===== src/rtl/ysyx_22050854_multiplier_booth.sv =====
// ----------------------------------------------------------------------------
// ysyx_22050854_multiplier_booth
//
// Radix-4 Booth iterative multiplier for the NPC execute stage. It covers
// mul/mulh/mulhsu/mulhu (full XLEN x XLEN) and mulw (32 x 32 signed, result
// sign-extended from bit 31). It retires two multiplier bits per cycle and
// holds its result until the consumer takes it.
//
// Ports
//   clk, rst        clock; asynchronous active-high reset
//   mul_valid       request valid (accepted when mul_valid & mul_ready & ~flush)
//   flush           cancel any request, in flight or completed
//   mulw            32-bit signed multiply with sign-extended result
//   mul_signed      [1] multiplicand signed, [0] multiplier signed (ignored for mulw)
//   multiplicand    operand A (XLEN)
//   multiplier      operand B (XLEN)
//   out_ready       consumer accepts the result
//   mul_ready       high in IDLE
//   mul_doing       high in BUSY
//   out_valid       result valid, held until out_ready
//   result_hi       product[2*XLEN-1:XLEN] (0 for mulw)
//   result_lo       product[XLEN-1:0] (sext(product[31:0]) for mulw)
//
// Optional feature: define YSYX_22050854_MUL_EARLY_OUT_EN to let the FSM
// finish as soon as the remaining multiplier bits can only recode to zero.
// ----------------------------------------------------------------------------
module ysyx_22050854_multiplier_booth #(
  parameter int XLEN = 64
) (
  input  logic            clk,
  input  logic            rst,
  input  logic            mul_valid,
  input  logic            flush,
  input  logic            mulw,
  input  logic [1:0]      mul_signed,
  input  logic [XLEN-1:0] multiplicand,
  input  logic [XLEN-1:0] multiplier,
  input  logic            out_ready,
  output logic            mul_ready,
  output logic            mul_doing,
  output logic            out_valid,
  output logic [XLEN-1:0] result_hi,
  output logic [XLEN-1:0] result_lo
);

  localparam int AW    = 2 * XLEN + 4;   // accumulator / shifted multiplicand
  localparam int BW    = XLEN + 3;       // extended multiplier plus Booth LSB
  localparam int CNT_W = $clog2(XLEN + 2);

  localparam logic [CNT_W-1:0] LAST_FULL = CNT_W'((XLEN + 2) / 2 - 1);
  localparam logic [CNT_W-1:0] LAST_W    = CNT_W'(16);

  typedef enum logic [1:0] {
    S_IDLE = 2'd0,
    S_BUSY = 2'd1,
    S_DONE = 2'd2
  } state_t;

  state_t            state_q, state_d;
  logic [AW-1:0]     a_q, a_d;
  logic [BW-1:0]     b_q, b_d;
  logic [AW-1:0]     acc_q, acc_d;
  logic [CNT_W-1:0]  cnt_q, cnt_d;
  logic              mulw_q, mulw_d;
  logic [XLEN-1:0]   res_hi_q, res_hi_d;
  logic [XLEN-1:0]   res_lo_q, res_lo_d;

  logic [XLEN+1:0]   opa_ext, opb_ext;
  logic [AW-1:0]     acc_nxt;
  logic [BW-1:0]     b_shr;
  logic              last_iter;
  logic              early;

  // Booth radix-4 partial product selection: {b[i+1], b[i], b[i-1]} -> {0, +-A, +-2A}.
  function automatic logic [AW-1:0] booth_pp(input logic [2:0] grp, input logic [AW-1:0] a);
    logic [AW-1:0] a2;
    a2 = {a[AW-2:0], 1'b0};
    case (grp)
      3'b001, 3'b010: return a;
      3'b011:         return a2;
      3'b100:         return ~a2 + AW'(1);
      3'b101, 3'b110: return ~a + AW'(1);
      default:        return '0;
    endcase
  endfunction

  always_comb begin
    // Operand extension to XLEN+2 bits; mulw forces signed 32-bit sources.
    if (mulw) begin
      opa_ext = {{(XLEN-30){multiplicand[31]}}, multiplicand[31:0]};
      opb_ext = {{(XLEN-30){multiplier[31]}}, multiplier[31:0]};
    end else begin
      opa_ext = {{2{mul_signed[1] & multiplicand[XLEN-1]}}, multiplicand};
      opb_ext = {{2{mul_signed[0] & multiplier[XLEN-1]}}, multiplier};
    end

    acc_nxt   = acc_q + booth_pp(b_q[2:0], a_q);
    b_shr     = {{2{b_q[BW-1]}}, b_q[BW-1:2]};
    last_iter = mulw_q ? (cnt_q == LAST_W) : (cnt_q == LAST_FULL);
`ifdef YSYX_22050854_MUL_EARLY_OUT_EN
    // Remaining groups all recode to 0 once the shifted register is uniform.
    early     = (b_shr == '0) || (&b_shr);
`else
    early     = 1'b0;
`endif

    state_d  = state_q;
    a_d      = a_q;
    b_d      = b_q;
    acc_d    = acc_q;
    cnt_d    = cnt_q;
    mulw_d   = mulw_q;
    res_hi_d = res_hi_q;
    res_lo_d = res_lo_q;

    case (state_q)
      S_IDLE: begin
        if (mul_valid && !flush) begin
          a_d     = {{(XLEN+2){opa_ext[XLEN+1]}}, opa_ext};
          b_d     = {opb_ext, 1'b0};
          acc_d   = '0;
          cnt_d   = '0;
          mulw_d  = mulw;
          state_d = S_BUSY;
        end
      end
      S_BUSY: begin
        if (flush) begin
          state_d = S_IDLE;
        end else begin
          acc_d = acc_nxt;
          b_d   = b_shr;
          a_d   = {a_q[AW-3:0], 2'b00};
          cnt_d = cnt_q + CNT_W'(1);
          if (last_iter || early) begin
            state_d = S_DONE;
            if (mulw_q) begin
              res_hi_d = '0;
              res_lo_d = {{(XLEN-32){acc_nxt[31]}}, acc_nxt[31:0]};
            end else begin
              res_hi_d = acc_nxt[2*XLEN-1:XLEN];
              res_lo_d = acc_nxt[XLEN-1:0];
            end
          end
        end
      end
      S_DONE: begin
        // flush and out_ready lead to the same place; results read 0 once invalid.
        if (flush || out_ready) begin
          state_d  = S_IDLE;
          res_hi_d = '0;
          res_lo_d = '0;
        end
      end
      default: state_d = S_IDLE;
    endcase
  end

  always_ff @(posedge clk or posedge rst) begin
    if (rst) begin
      state_q  <= S_IDLE;
      a_q      <= '0;
      b_q      <= '0;
      acc_q    <= '0;
      cnt_q    <= '0;
      mulw_q   <= 1'b0;
      res_hi_q <= '0;
      res_lo_q <= '0;
    end else begin
      state_q  <= state_d;
      a_q      <= a_d;
      b_q      <= b_d;
      acc_q    <= acc_d;
      cnt_q    <= cnt_d;
      mulw_q   <= mulw_d;
      res_hi_q <= res_hi_d;
      res_lo_q <= res_lo_d;
    end
  end

  assign mul_ready = (state_q == S_IDLE);
  assign mul_doing = (state_q == S_BUSY);
  assign out_valid = (state_q == S_DONE);
  assign result_hi = res_hi_q;
  assign result_lo = res_lo_q;

endmodule

===== config.mk =====
export PLATFORM = ihp-sg13g2
export DESIGN_NAME = ysyx_22050854_multiplier_booth
export DESIGN_NICKNAME = d
export VERILOG_FILES = /design/src/rtl/ysyx_22050854_multiplier_booth.sv
export SDC_FILE = /design/constraint.sdc
export NUM_CORES = 2
export LEC_CHECK = 0
export ABC_CLOCK_PERIOD_IN_PS = 10500
export BUFFER_PORTS_ARGS = -buffer_cell sg13g2_buf_2
export CORE_ASPECT_RATIO = 2
export CORE_MARGIN = 20
export CORE_UTILIZATION = 45
export CTS_CLUSTER_DIAMETER = 50
export DETAILED_ROUTE_END_ITERATION = 6
export GPL_TIMING_DRIVEN = 0
export PLACE_DENSITY = 0.67
export SLEW_MARGIN = 10
export SYNTH_ARGS = -nofsm -noshare
export SYNTH_HDL_FRONTEND = slang
export SYNTH_SLANG_ARGS = --single-unit

===== constraint.sdc =====
create_clock -name clk -period 10.5 [get_ports clk]
set_input_delay 1.575 -clock clk [delete_from_list [all_inputs] [get_ports clk]]
set_output_delay 1.575 -clock clk [all_outputs]
set_load 0.02 [all_outputs]

===== ihp-sg13g2_excerpts/config.mk =====
# Excerpt of ihp-sg13g2/config.mk
# A value set with ?= is a default, which the design's own settings replace.
export DONT_USE_CELLS += \
sg13g2_lgcp_1 \
sg13g2_sighold \
sg13g2_slgcp_1 \
sg13g2_dfrbp_2
export MIN_ROUTING_LAYER    ?= Metal2
export MAX_ROUTING_LAYER    ?= Metal5

===== ihp-sg13g2_excerpts/tech.lef =====
# Excerpt of ihp-sg13g2/lef/sg13g2_tech.lef
LAYER Metal1
  TYPE ROUTING ;
  DIRECTION HORIZONTAL ;
  PITCH 0.42 ;
  WIDTH 0.16 ;
END Metal1
LAYER Metal2
  TYPE ROUTING ;
  DIRECTION VERTICAL ;
  PITCH 0.48 ;
  WIDTH 0.20 ;
END Metal2
LAYER Metal3
  TYPE ROUTING ;
  DIRECTION HORIZONTAL ;
  PITCH 0.42 ;
  WIDTH 0.20 ;
END Metal3
LAYER Metal4
  TYPE ROUTING ;
  DIRECTION VERTICAL ;
  PITCH 0.48 ;
  WIDTH 0.20 ;
END Metal4
LAYER Metal5
  TYPE ROUTING ;
  DIRECTION HORIZONTAL ;
  PITCH 0.42 ;
  WIDTH 0.20 ;
END Metal5
# Excerpt of ihp-sg13g2/lef/sg13g2_stdcell.lef
SITE CoreSite
  CLASS CORE ;
  SIZE 0.48 BY 3.78 ;
END CoreSite

===== ihp-sg13g2_excerpts/setRC.tcl =====
# Excerpt of ihp-sg13g2/setRC.tcl
# Resistance in kohm and capacitance in pF, per um of wire. Final timing uses extracted values instead.
set_layer_rc -layer Metal2 -resistance 2.53519E-03 -capacitance 1.69121E-04
set_layer_rc -layer Metal3 -resistance 1.54329E-03 -capacitance 1.82832E-04
set_layer_rc -layer Metal4 -resistance 6.31424E-04 -capacitance 1.66454E-04
set_layer_rc -layer Metal5 -resistance 6.84051E-04 -capacitance 8.57431E-05
set_wire_rc -signal -resistance 2.07259E-03 -capacitance 1.73072E-04
set_wire_rc -clock -resistance 2.48603E-03 -capacitance 1.44812E-04

===== ihp-sg13g2_excerpts/cells.lib =====
/* An excerpt, not the whole library; the values are those that the flow read. Cells: for some kinds
   of gate, the type with the most total area after synthesis. It also covers part of the worst
   setup path after synthesis. Some of that path's arcs have their delay table, in full. The other
   tables are samples, cut to their first index points. Everything else is left out. */
/* ihp-sg13g2/lib/sg13g2_stdcell_typ_1p20V_25C.lib */
library (sg13g2_stdcell_typ_1p20V_25C) {
  delay_model : table_lookup;
  capacitive_load_unit (1,pf);
  leakage_power_unit : "1pW";
  time_unit : "1ns";
  voltage_unit : "1V";
  input_threshold_pct_fall : 50;
  input_threshold_pct_rise : 50;
  nom_temperature : 25;
  nom_voltage : 1.2;
  output_threshold_pct_fall : 50;
  output_threshold_pct_rise : 50;
  slew_lower_threshold_pct_fall : 20;
  slew_lower_threshold_pct_rise : 20;
  slew_upper_threshold_pct_fall : 80;
  slew_upper_threshold_pct_rise : 80;
  operating_conditions (sg13g2_stdcell_typ_1p20V_25C) {
    process : 1;
    temperature : 25;
    voltage : 1.2;
  }
  lu_table_template (TIMING_DELAY_7x7ds1) {
    variable_1 : input_net_transition;
    variable_2 : total_output_net_capacitance;
  }
  power_lut_template (passive_POWER_7x1ds1) {
    variable_1 : input_transition_time;
  }
  cell (sg13g2_a21oi_1) {
    area : 9.072;
    cell_leakage_power : 114.477;
    pin (Y) {
      direction : "output";
      function : "!((A1*A2)+B1)";
    }
    pin (A1) {
      direction : "input";
      capacitance : 0.00301392;
    }
    pin (A2) {
      direction : "input";
      capacitance : 0.00304949;
    }
    pin (B1) {
      direction : "input";
      capacitance : 0.00287829;
    }
  }
  cell (sg13g2_buf_1) {
    area : 7.2576;
    cell_leakage_power : 110.317;
    pin (X) {
      direction : "output";
      function : "A";
    }
    pin (A) {
      direction : "input";
      capacitance : 0.00226339;
    }
  }
  cell (sg13g2_buf_8) {
    area : 23.5872;
    pin (X) {
      direction : "output";
      function : "A";
      timing () {
        related_pin : "A";
        timing_sense : positive_unate;
        timing_type : combinational;
        cell_rise (TIMING_DELAY_7x7ds1) {
          index_1 ("0.0186, 0.0966, 0.174, 0.3294, 0.6408, 1.263, 2.5074");
          index_2 ("0.001, 0.1872, 0.312, 0.5184, 0.864, 1.44, 2.4");
          values ( \
            "0.0558704, 0.128711, 0.172578, 0.244419, 0.365035, 0.565099, 0.898737", \
            "0.0936785, 0.167695, 0.211413, 0.283443, 0.403843, 0.604508, 0.938082", \
            "0.118276, 0.194256, 0.23788, 0.309986, 0.430223, 0.630608, 0.964049", \
            "0.153844, 0.234287, 0.277558, 0.348997, 0.468887, 0.668695, 1.00243", \
            "0.202884, 0.292883, 0.335451, 0.406911, 0.526009, 0.725633, 1.05896", \
            "0.269509, 0.377137, 0.419155, 0.489546, 0.608051, 0.806617, 1.13888", \
            "0.359444, 0.487487, 0.536873, 0.606497, 0.725066, 0.923544, 1.25452" \
          );
        }
      }
    }
    pin (A) {
      direction : "input";
      capacitance : 0.00856578;
    }
  }
  cell (sg13g2_dfrbpq_1) {
    area : 48.9888;
    cell_leakage_power : 510.516;
    pin (Q) {
      direction : "output";
      function : "IQ";
      timing () {
        related_pin : "CLK";
        timing_sense : non_unate;
        timing_type : rising_edge;
        cell_fall (TIMING_DELAY_7x7ds1) {
          index_1 ("0.0186, 0.0966, 0.174, 0.3294, 0.6408, 1.263, 2.5074");
          index_2 ("0.001, 0.0234, 0.039, 0.0648, 0.108, 0.18, 0.3");
          values ( \
            "0.154285, 0.209118, 0.243731, 0.300859, 0.396453, 0.555453, 0.820278", \
            "0.191894, 0.246853, 0.281603, 0.338701, 0.434144, 0.593605, 0.857955", \
            "0.217177, 0.272107, 0.306819, 0.363899, 0.459339, 0.618299, 0.883161", \
            "0.253708, 0.308658, 0.343414, 0.400468, 0.495945, 0.654813, 0.919667", \
            "0.304544, 0.359502, 0.394272, 0.451322, 0.546755, 0.705678, 0.97054", \
            "0.373717, 0.428682, 0.463415, 0.520528, 0.615938, 0.774976, 1.03977", \
            "0.460282, 0.51517, 0.549932, 0.607023, 0.702482, 0.861511, 1.12629" \
          );
        }
      }
    }
    pin (CLK) {
      direction : "input";
      capacitance : 0.00276968;
      internal_power () {
        rise_power (passive_POWER_7x1ds1) {
          index_1 ("0.0186, 0.0966");
          values ( \
            "0.0110468, 0.0106605" \
          );
        }
      }
    }
    pin (D) {
      direction : "input";
      capacitance : 0.00141962;
    }
    pin (RESET_B) {
      direction : "input";
      capacitance : 0.00508666;
    }
    ff (IQ,IQN) {
      clear : "RESET_B'";
      clocked_on : "CLK";
      next_state : "D";
    }
  }
  cell (sg13g2_nand2_1) {
    area : 7.2576;
    cell_leakage_power : 81.2456;
    pin (Y) {
      direction : "output";
      function : "!(A*B)";
    }
    pin (A) {
      direction : "input";
      capacitance : 0.00288593;
    }
    pin (B) {
      direction : "input";
      capacitance : 0.00297812;
    }
  }
  cell (sg13g2_nor2_2) {
    area : 10.8864;
    pin (Y) {
      direction : "output";
      function : "!(A+B)";
      timing () {
        related_pin : "B";
        timing_sense : negative_unate;
        timing_type : combinational;
        cell_fall (TIMING_DELAY_7x7ds1) {
          index_1 ("0.0186, 0.0966, 0.174, 0.3294, 0.6408, 1.263, 2.5074");
          index_2 ("0.001, 0.0234, 0.039, 0.0648, 0.108, 0.18, 0.3");
          values ( \
            "0.0197571, 0.0476104, 0.0650549, 0.0937577, 0.141823, 0.221673, 0.354802", \
            "0.0386333, 0.0870498, 0.10944, 0.141944, 0.191559, 0.271936, 0.405015", \
            "0.0485818, 0.112864, 0.141504, 0.180362, 0.23623, 0.320312, 0.454285", \
            "0.060578, 0.150354, 0.188545, 0.239802, 0.308881, 0.40617, 0.549165", \
            "0.0757694, 0.202549, 0.257308, 0.327136, 0.420615, 0.5438, 0.714947", \
            "0.0931214, 0.270547, 0.349765, 0.451501, 0.580804, 0.751288, 0.973879", \
            "0.108972, 0.352664, 0.46555, 0.612956, 0.803258, 1.04346, 1.35258" \
          );
        }
      }
    }
    pin (A) {
      direction : "input";
      capacitance : 0.00580332;
    }
    pin (B) {
      direction : "input";
      capacitance : 0.00560432;
    }
  }
  cell (sg13g2_o21ai_1) {
    area : 9.072;
    cell_leakage_power : 126.64;
    pin (Y) {
      direction : "output";
      function : "!((A1+A2)*B1)";
    }
    pin (A1) {
      direction : "input";
      capacitance : 0.00337155;
    }
    pin (A2) {
      direction : "input";
      capacitance : 0.0033406;
    }
    pin (B1) {
      direction : "input";
      capacitance : 0.00320963;
    }
  }
}

Use of the excerpt's cells after synthesis --
Instances and area:
- dfrbpq_1 | count 461, area 22583.8 µm²
- o21ai_1 | count 694, area 6296.0 µm²
- a21oi_1 | count 494, area 4481.6 µm²
- nand2_1 | count 529, area 3839.3 µm²
- buf_1 | count 495, area 3592.5 µm²
- buf_8 | count 26, area 613.3 µm²
- nor2_2 | count 6, area 65.3 µm²
- types not in the excerpt (32) | count 2507, area 25471.0 µm²
- total | count 5212, area 66942.7 µm²

Slew, load and delay along the worst setup path after synthesis --
OpenSTA, ideal clock, no wires.
Launch: path kind register -> register, launch clock arrival 0.0000 ns
Arc by arc:
- dfrbpq_1 | pins CLK to Q, transitions rise to fall, slew at the input 0.0000 ns, output load 0.0084 pF, cell delay 0.1635 ns, output arrival 0.1635 ns
- buf_8 | pins A to X, transitions fall to fall, slew at the input 0.0358 ns, output load 0.0166 pF, cell delay 0.0767 ns, output arrival 0.2402 ns
- buf_8 | pins A to X, transitions fall to fall, slew at the input 0.0224 ns, output load 0.0289 pF, cell delay 0.0747 ns, output arrival 0.3149 ns
- or4_1 | pins C to X, transitions fall to fall, slew at the input 0.0265 ns, output load 0.0084 pF, cell delay 0.1976 ns, output arrival 0.5124 ns
- buf_8 | pins A to X, transitions fall to fall, slew at the input 0.0594 ns, output load 0.0356 pF, cell delay 0.0948 ns, output arrival 0.6072 ns
- nor3_2 | pins A to Y, transitions fall to rise, slew at the input 0.0301 ns, output load 0.0167 pF, cell delay 0.1439 ns, output arrival 0.7511 ns
- buf_8 | pins A to X, transitions rise to rise, slew at the input 0.1416 ns, output load 0.0283 pF, cell delay 0.1190 ns, output arrival 0.8700 ns
- and4_1 | pins A to X, transitions rise to rise, slew at the input 0.0331 ns, output load 0.0027 pF, cell delay 0.1256 ns, output arrival 0.9956 ns
- buf_2 | pins A to X, transitions rise to rise, slew at the input 0.0383 ns, output load 0.0113 pF, cell delay 0.0813 ns, output arrival 1.0769 ns
- buf_8 | pins A to X, transitions rise to rise, slew at the input 0.0356 ns, output load 0.0296 pF, cell delay 0.0754 ns, output arrival 1.1523 ns
- a21oi_1 | pins A1 to Y, transitions rise to fall, slew at the input 0.0289 ns, output load 0.0050 pF, cell delay 0.0608 ns, output arrival 1.2130 ns
- nand3_1 | pins C to Y, transitions fall to rise, slew at the input 0.0522 ns, output load 0.0031 pF, cell delay 0.0511 ns, output arrival 1.2641 ns
- (+24 left out)
- nand4_1 | pins B to Y, transitions fall to rise, slew at the input 0.0390 ns, output load 0.0055 pF, cell delay 0.0524 ns, output arrival 4.0576 ns
- and2_1 | pins A to X, transitions rise to rise, slew at the input 0.0552 ns, output load 0.0027 pF, cell delay 0.0866 ns, output arrival 4.1442 ns
- buf_2 | pins A to X, transitions rise to rise, slew at the input 0.0264 ns, output load 0.0088 pF, cell delay 0.0718 ns, output arrival 4.2159 ns
- nand3_1 | pins B to Y, transitions rise to fall, slew at the input 0.0304 ns, output load 0.0026 pF, cell delay 0.0669 ns, output arrival 4.2828 ns
- buf_2 | pins A to X, transitions fall to fall, slew at the input 0.0530 ns, output load 0.0114 pF, cell delay 0.0911 ns, output arrival 4.3739 ns
- a221oi_1 | pins A2 to Y, transitions fall to rise, slew at the input 0.0318 ns, output load 0.0091 pF, cell delay 0.1959 ns, output arrival 4.5698 ns
- o21ai_1 | pins A2 to Y, transitions rise to fall, slew at the input 0.1826 ns, output load 0.0057 pF, cell delay 0.1023 ns, output arrival 4.6721 ns
- nand3_1 | pins C to Y, transitions fall to rise, slew at the input 0.0636 ns, output load 0.0039 pF, cell delay 0.0581 ns, output arrival 4.7302 ns
- buf_4 | pins A to X, transitions rise to rise, slew at the input 0.0441 ns, output load 0.0176 pF, cell delay 0.0981 ns, output arrival 4.8283 ns
- nor2_2 | pins B to Y, transitions rise to fall, slew at the input 0.0358 ns, output load 0.0050 pF, cell delay 0.0297 ns, output arrival 4.8580 ns
- mux2_1 | pins S to X, transitions fall to fall, slew at the input 0.0284 ns, output load 0.0022 pF, cell delay 0.1156 ns, output arrival 4.9736 ns
- nand3b_1 | pins A_N to Y, transitions fall to fall, slew at the input 0.0335 ns, output load 0.0014 pF, cell delay 0.0848 ns, output arrival 5.0584 ns
End of the path: data arrival time 5.0584 ns, data required time 10.3731 ns, path slack 5.3147 ns

==> reports/qor.csv <==
metric,value,unit
status,"finished, violations left",
violations,max-fanout violations,
ys_seq_area_frac,0.337,
cpMaxStageDelayCell,buf_1,
hold_end,result_lo[8],
placed_area,72600,sq um
dpl_worst_slack,1260,ps
netlist_top_cells_count,"694 x o21ai_1, 529 x nand2_1, 495 x buf_1",
yosys.cell_types.count,39,
crit_top_cell,buf_1,
grt_max_degree,17,
endpoint_kind,flip-flop,
synth-seq-cells,461,
power.density,139,nW/um^2
die_y,585,microns
maxSlewHeadroom,0.784,
hold_buffers,0,
grt_usage,0.151,
fin_nets,6149,
area_delta_synth_final,15.8,%
remaining_drc_errors,0,
setup_tns,0,ps
synthesis.nets,5348,
grt_pass1_wl,311,mm
postLayoutCellArea,77500,sq um
design_power_total,10.8,mW
dieWidth,313,microns
r2r_slack,980,ps
min_path_cells,2,
irDropWorstVdd,0.00680,V
synth_most_common_cell,o21ai_1,
yosys_warnings,1,
drt-vias-per-instance,7.04,
htreeDepth,4,
clock_sinks,461,
drv_cap,0,
rsz0062_at_grt,false,
reg2reg_to,acc_q[127],
drtIter0Drc,4340,
clock-root-buffer,buf_16,
core_area,147000,sq um
grt_remaining_overflow,0,
synth-main-ff-cell,dfrbpq_1,
final_layout_size_suffix_gt1_frac,0.107,
finalNonFillerCells,6048,
cts_tree,done,
setup_slack,980,ps
cts_setup_buffers,0,
dr.pass1.iters,5,
grt_pass1_vias,38200,
dp_cells,5927,
drv_fanout,1,
dp_hpwl,182,mm
routedWlPerCell,36.1,microns
clock-skew-final,31.4,ps
routabilityCongestion,0.584,
period_minus_slack,9520,ps
hold_class,flip-flop to flip-flop,
startpoint_type,flip-flop,
whs,278,ps
dieArea,183000,sq um
cp.arrival,9740,ps
wl,219,mm
start_util,0.455,
r2r_cells,57,
row_count,143,
slowest_delay,350,ps
synthesis.area,66900,sq um
n_fill_cell,8758,
vias,42600,
utilization,0.527,
worstHoldStart,result_lo[8],
taps,0,
drt.antenna.violating_nets,0,
final-setup-viol-count,0,
synth_top_area_frac,0.337,
period_share,0.907,
finalHoldViolCount,0,
syn_inst,5212,
critPathKind,flip-flop to flip-flop,
maxSlewViolCount,0,
cp_max_fo,8,
antenna_found_initial,3,
postCtsResizedCells,0,
portBuffers,265,
synth_top_cells_by_area,"dfrbpq_1 34%, o21ai_1 9.4%, a21oi_1 6.7%",
max_freq,0.105,GHz
leakage,4760,nW
cts_buffers,83,
cp.required,10720,ps
seq_area,22600,sq um
cts.reportedPaths.clkPinSlew,30,ps
multi_input_area,36400,sq um
worst_pin_slew,542,ps
cts_buffer_depth,3,
io_pins,267,
netlist.top_cell.by_area,dfrbpq_1,
r2r_start,b_q[2],
synth_area_per_cell,12.8,sq um
clock_latency,360,ps
sequential cells by signal, summed over array words and instances, names as in the netlist:
register	cells
a_q	128
acc_q	128
b_q	67
cnt_q	7
mulw_q	1
result_hi	64
result_lo	64
state_q	2
layout by cell type (no fill, tap or decap), types with 2 or more instances in the layout:
cell type	netlist	layout
nor3_2	15	15
nor2b_1	81	81
mux2_1	37	37
inv_1	283	290
nor2_2	6	6
xor2_1	91	91
nor2b_2	3	3
a21oi_1	494	494
nand3_1	139	139
nand2b_1	105	105
nor4_1	43	43
or4_1	29	29
a21o_2	2	2
buf_4	76	76
buf_16	0	104
nand2_2	3	3
nand4_1	67	67
or3_1	25	25
dfrbpq_1	461	461
nand2_1	529	529
a21oi_2	2	2
buf_1	495	946
nor3_1	136	136
a22oi_1	180	180
and2_1	138	138
and3_1	23	23
and4_1	21	21
a221oi_1	140	140
buf_2	121	386
or2_1	47	47
nand3b_1	20	20
xnor2_1	160	160
nor4_2	10	10
buf_8	26	29
and3_2	4	4
a21o_1	83	83
inv_2	0	4
nor2_1	421	421
o21ai_1	694	694
cell type report:
class | instances | area share
multi-input cells | 3750 | 0.470
flip-flops and latches | 461 | 0.291
plain buffers | 718 | 0.0827
repair buffers | 716 | 0.0733
clock buffers | 107 | 0.0618
inverters | 283 | 0.0199
clock inverters | 12 | 0.00101
diodes | 1 | 0.0000702
cells by family after synthesis:
family,share of synthesized area
and+or+nand+nor,0.242
AOI/OAI and AO/OA,0.237
buffers and inverters,0.119
DFF,0.337
xor gates and xnor gates,0.0544
muxes,0.0100
routing by layer:
layer | GRT usage | up-vias | routed length (microns)
Metal5 | 0.0000746 | - | 511
Metal4 | 0.0542 | 96 | 37300
Metal3 | 0.188 | 2980 | 77300
Metal2 | 0.389 | 19800 | 103000
Metal1 | - | 19800 | -
how the worst max path moves through the flow:
| stage | start | to | slack (ps) |
|---|---|---|---|
| after floorplan | rst | a_q[0] | 970 |
| after global placement | rst | result_hi[6] | -3210 |
| after detailed placement | b_q[2] | acc_q[127] | 1260 |
| after CTS | b_q[2] | acc_q[127] | 1290 |
| after global routing | b_q[2] | acc_q[127] | 600 |
| final | b_q[2] | acc_q[127] | 980 |
critical path, delay by kind of cell (launching register included):
| family | cells | cell delay (ps) |
|---|---|---|
| AOI/OAI and AO/OA | 11 | 1350 |
| DFF | 1 | 170 |
| buffers and inverters | 34 | 6120 |
| and+or+nand+nor | 11 | 1530 |
| muxes | 1 | 160 |
power by group:
part | total (mW) | switching [mW] | internal (mW)
combinational | 5.37 | 3.45 | 1.92
sequential | 3.29 | 0.150 | 3.14
clock | 2.12 | 0.659 | 1.46
total | 10.8 | 4.26 | 6.52
(Power assumes the default switching activity.)
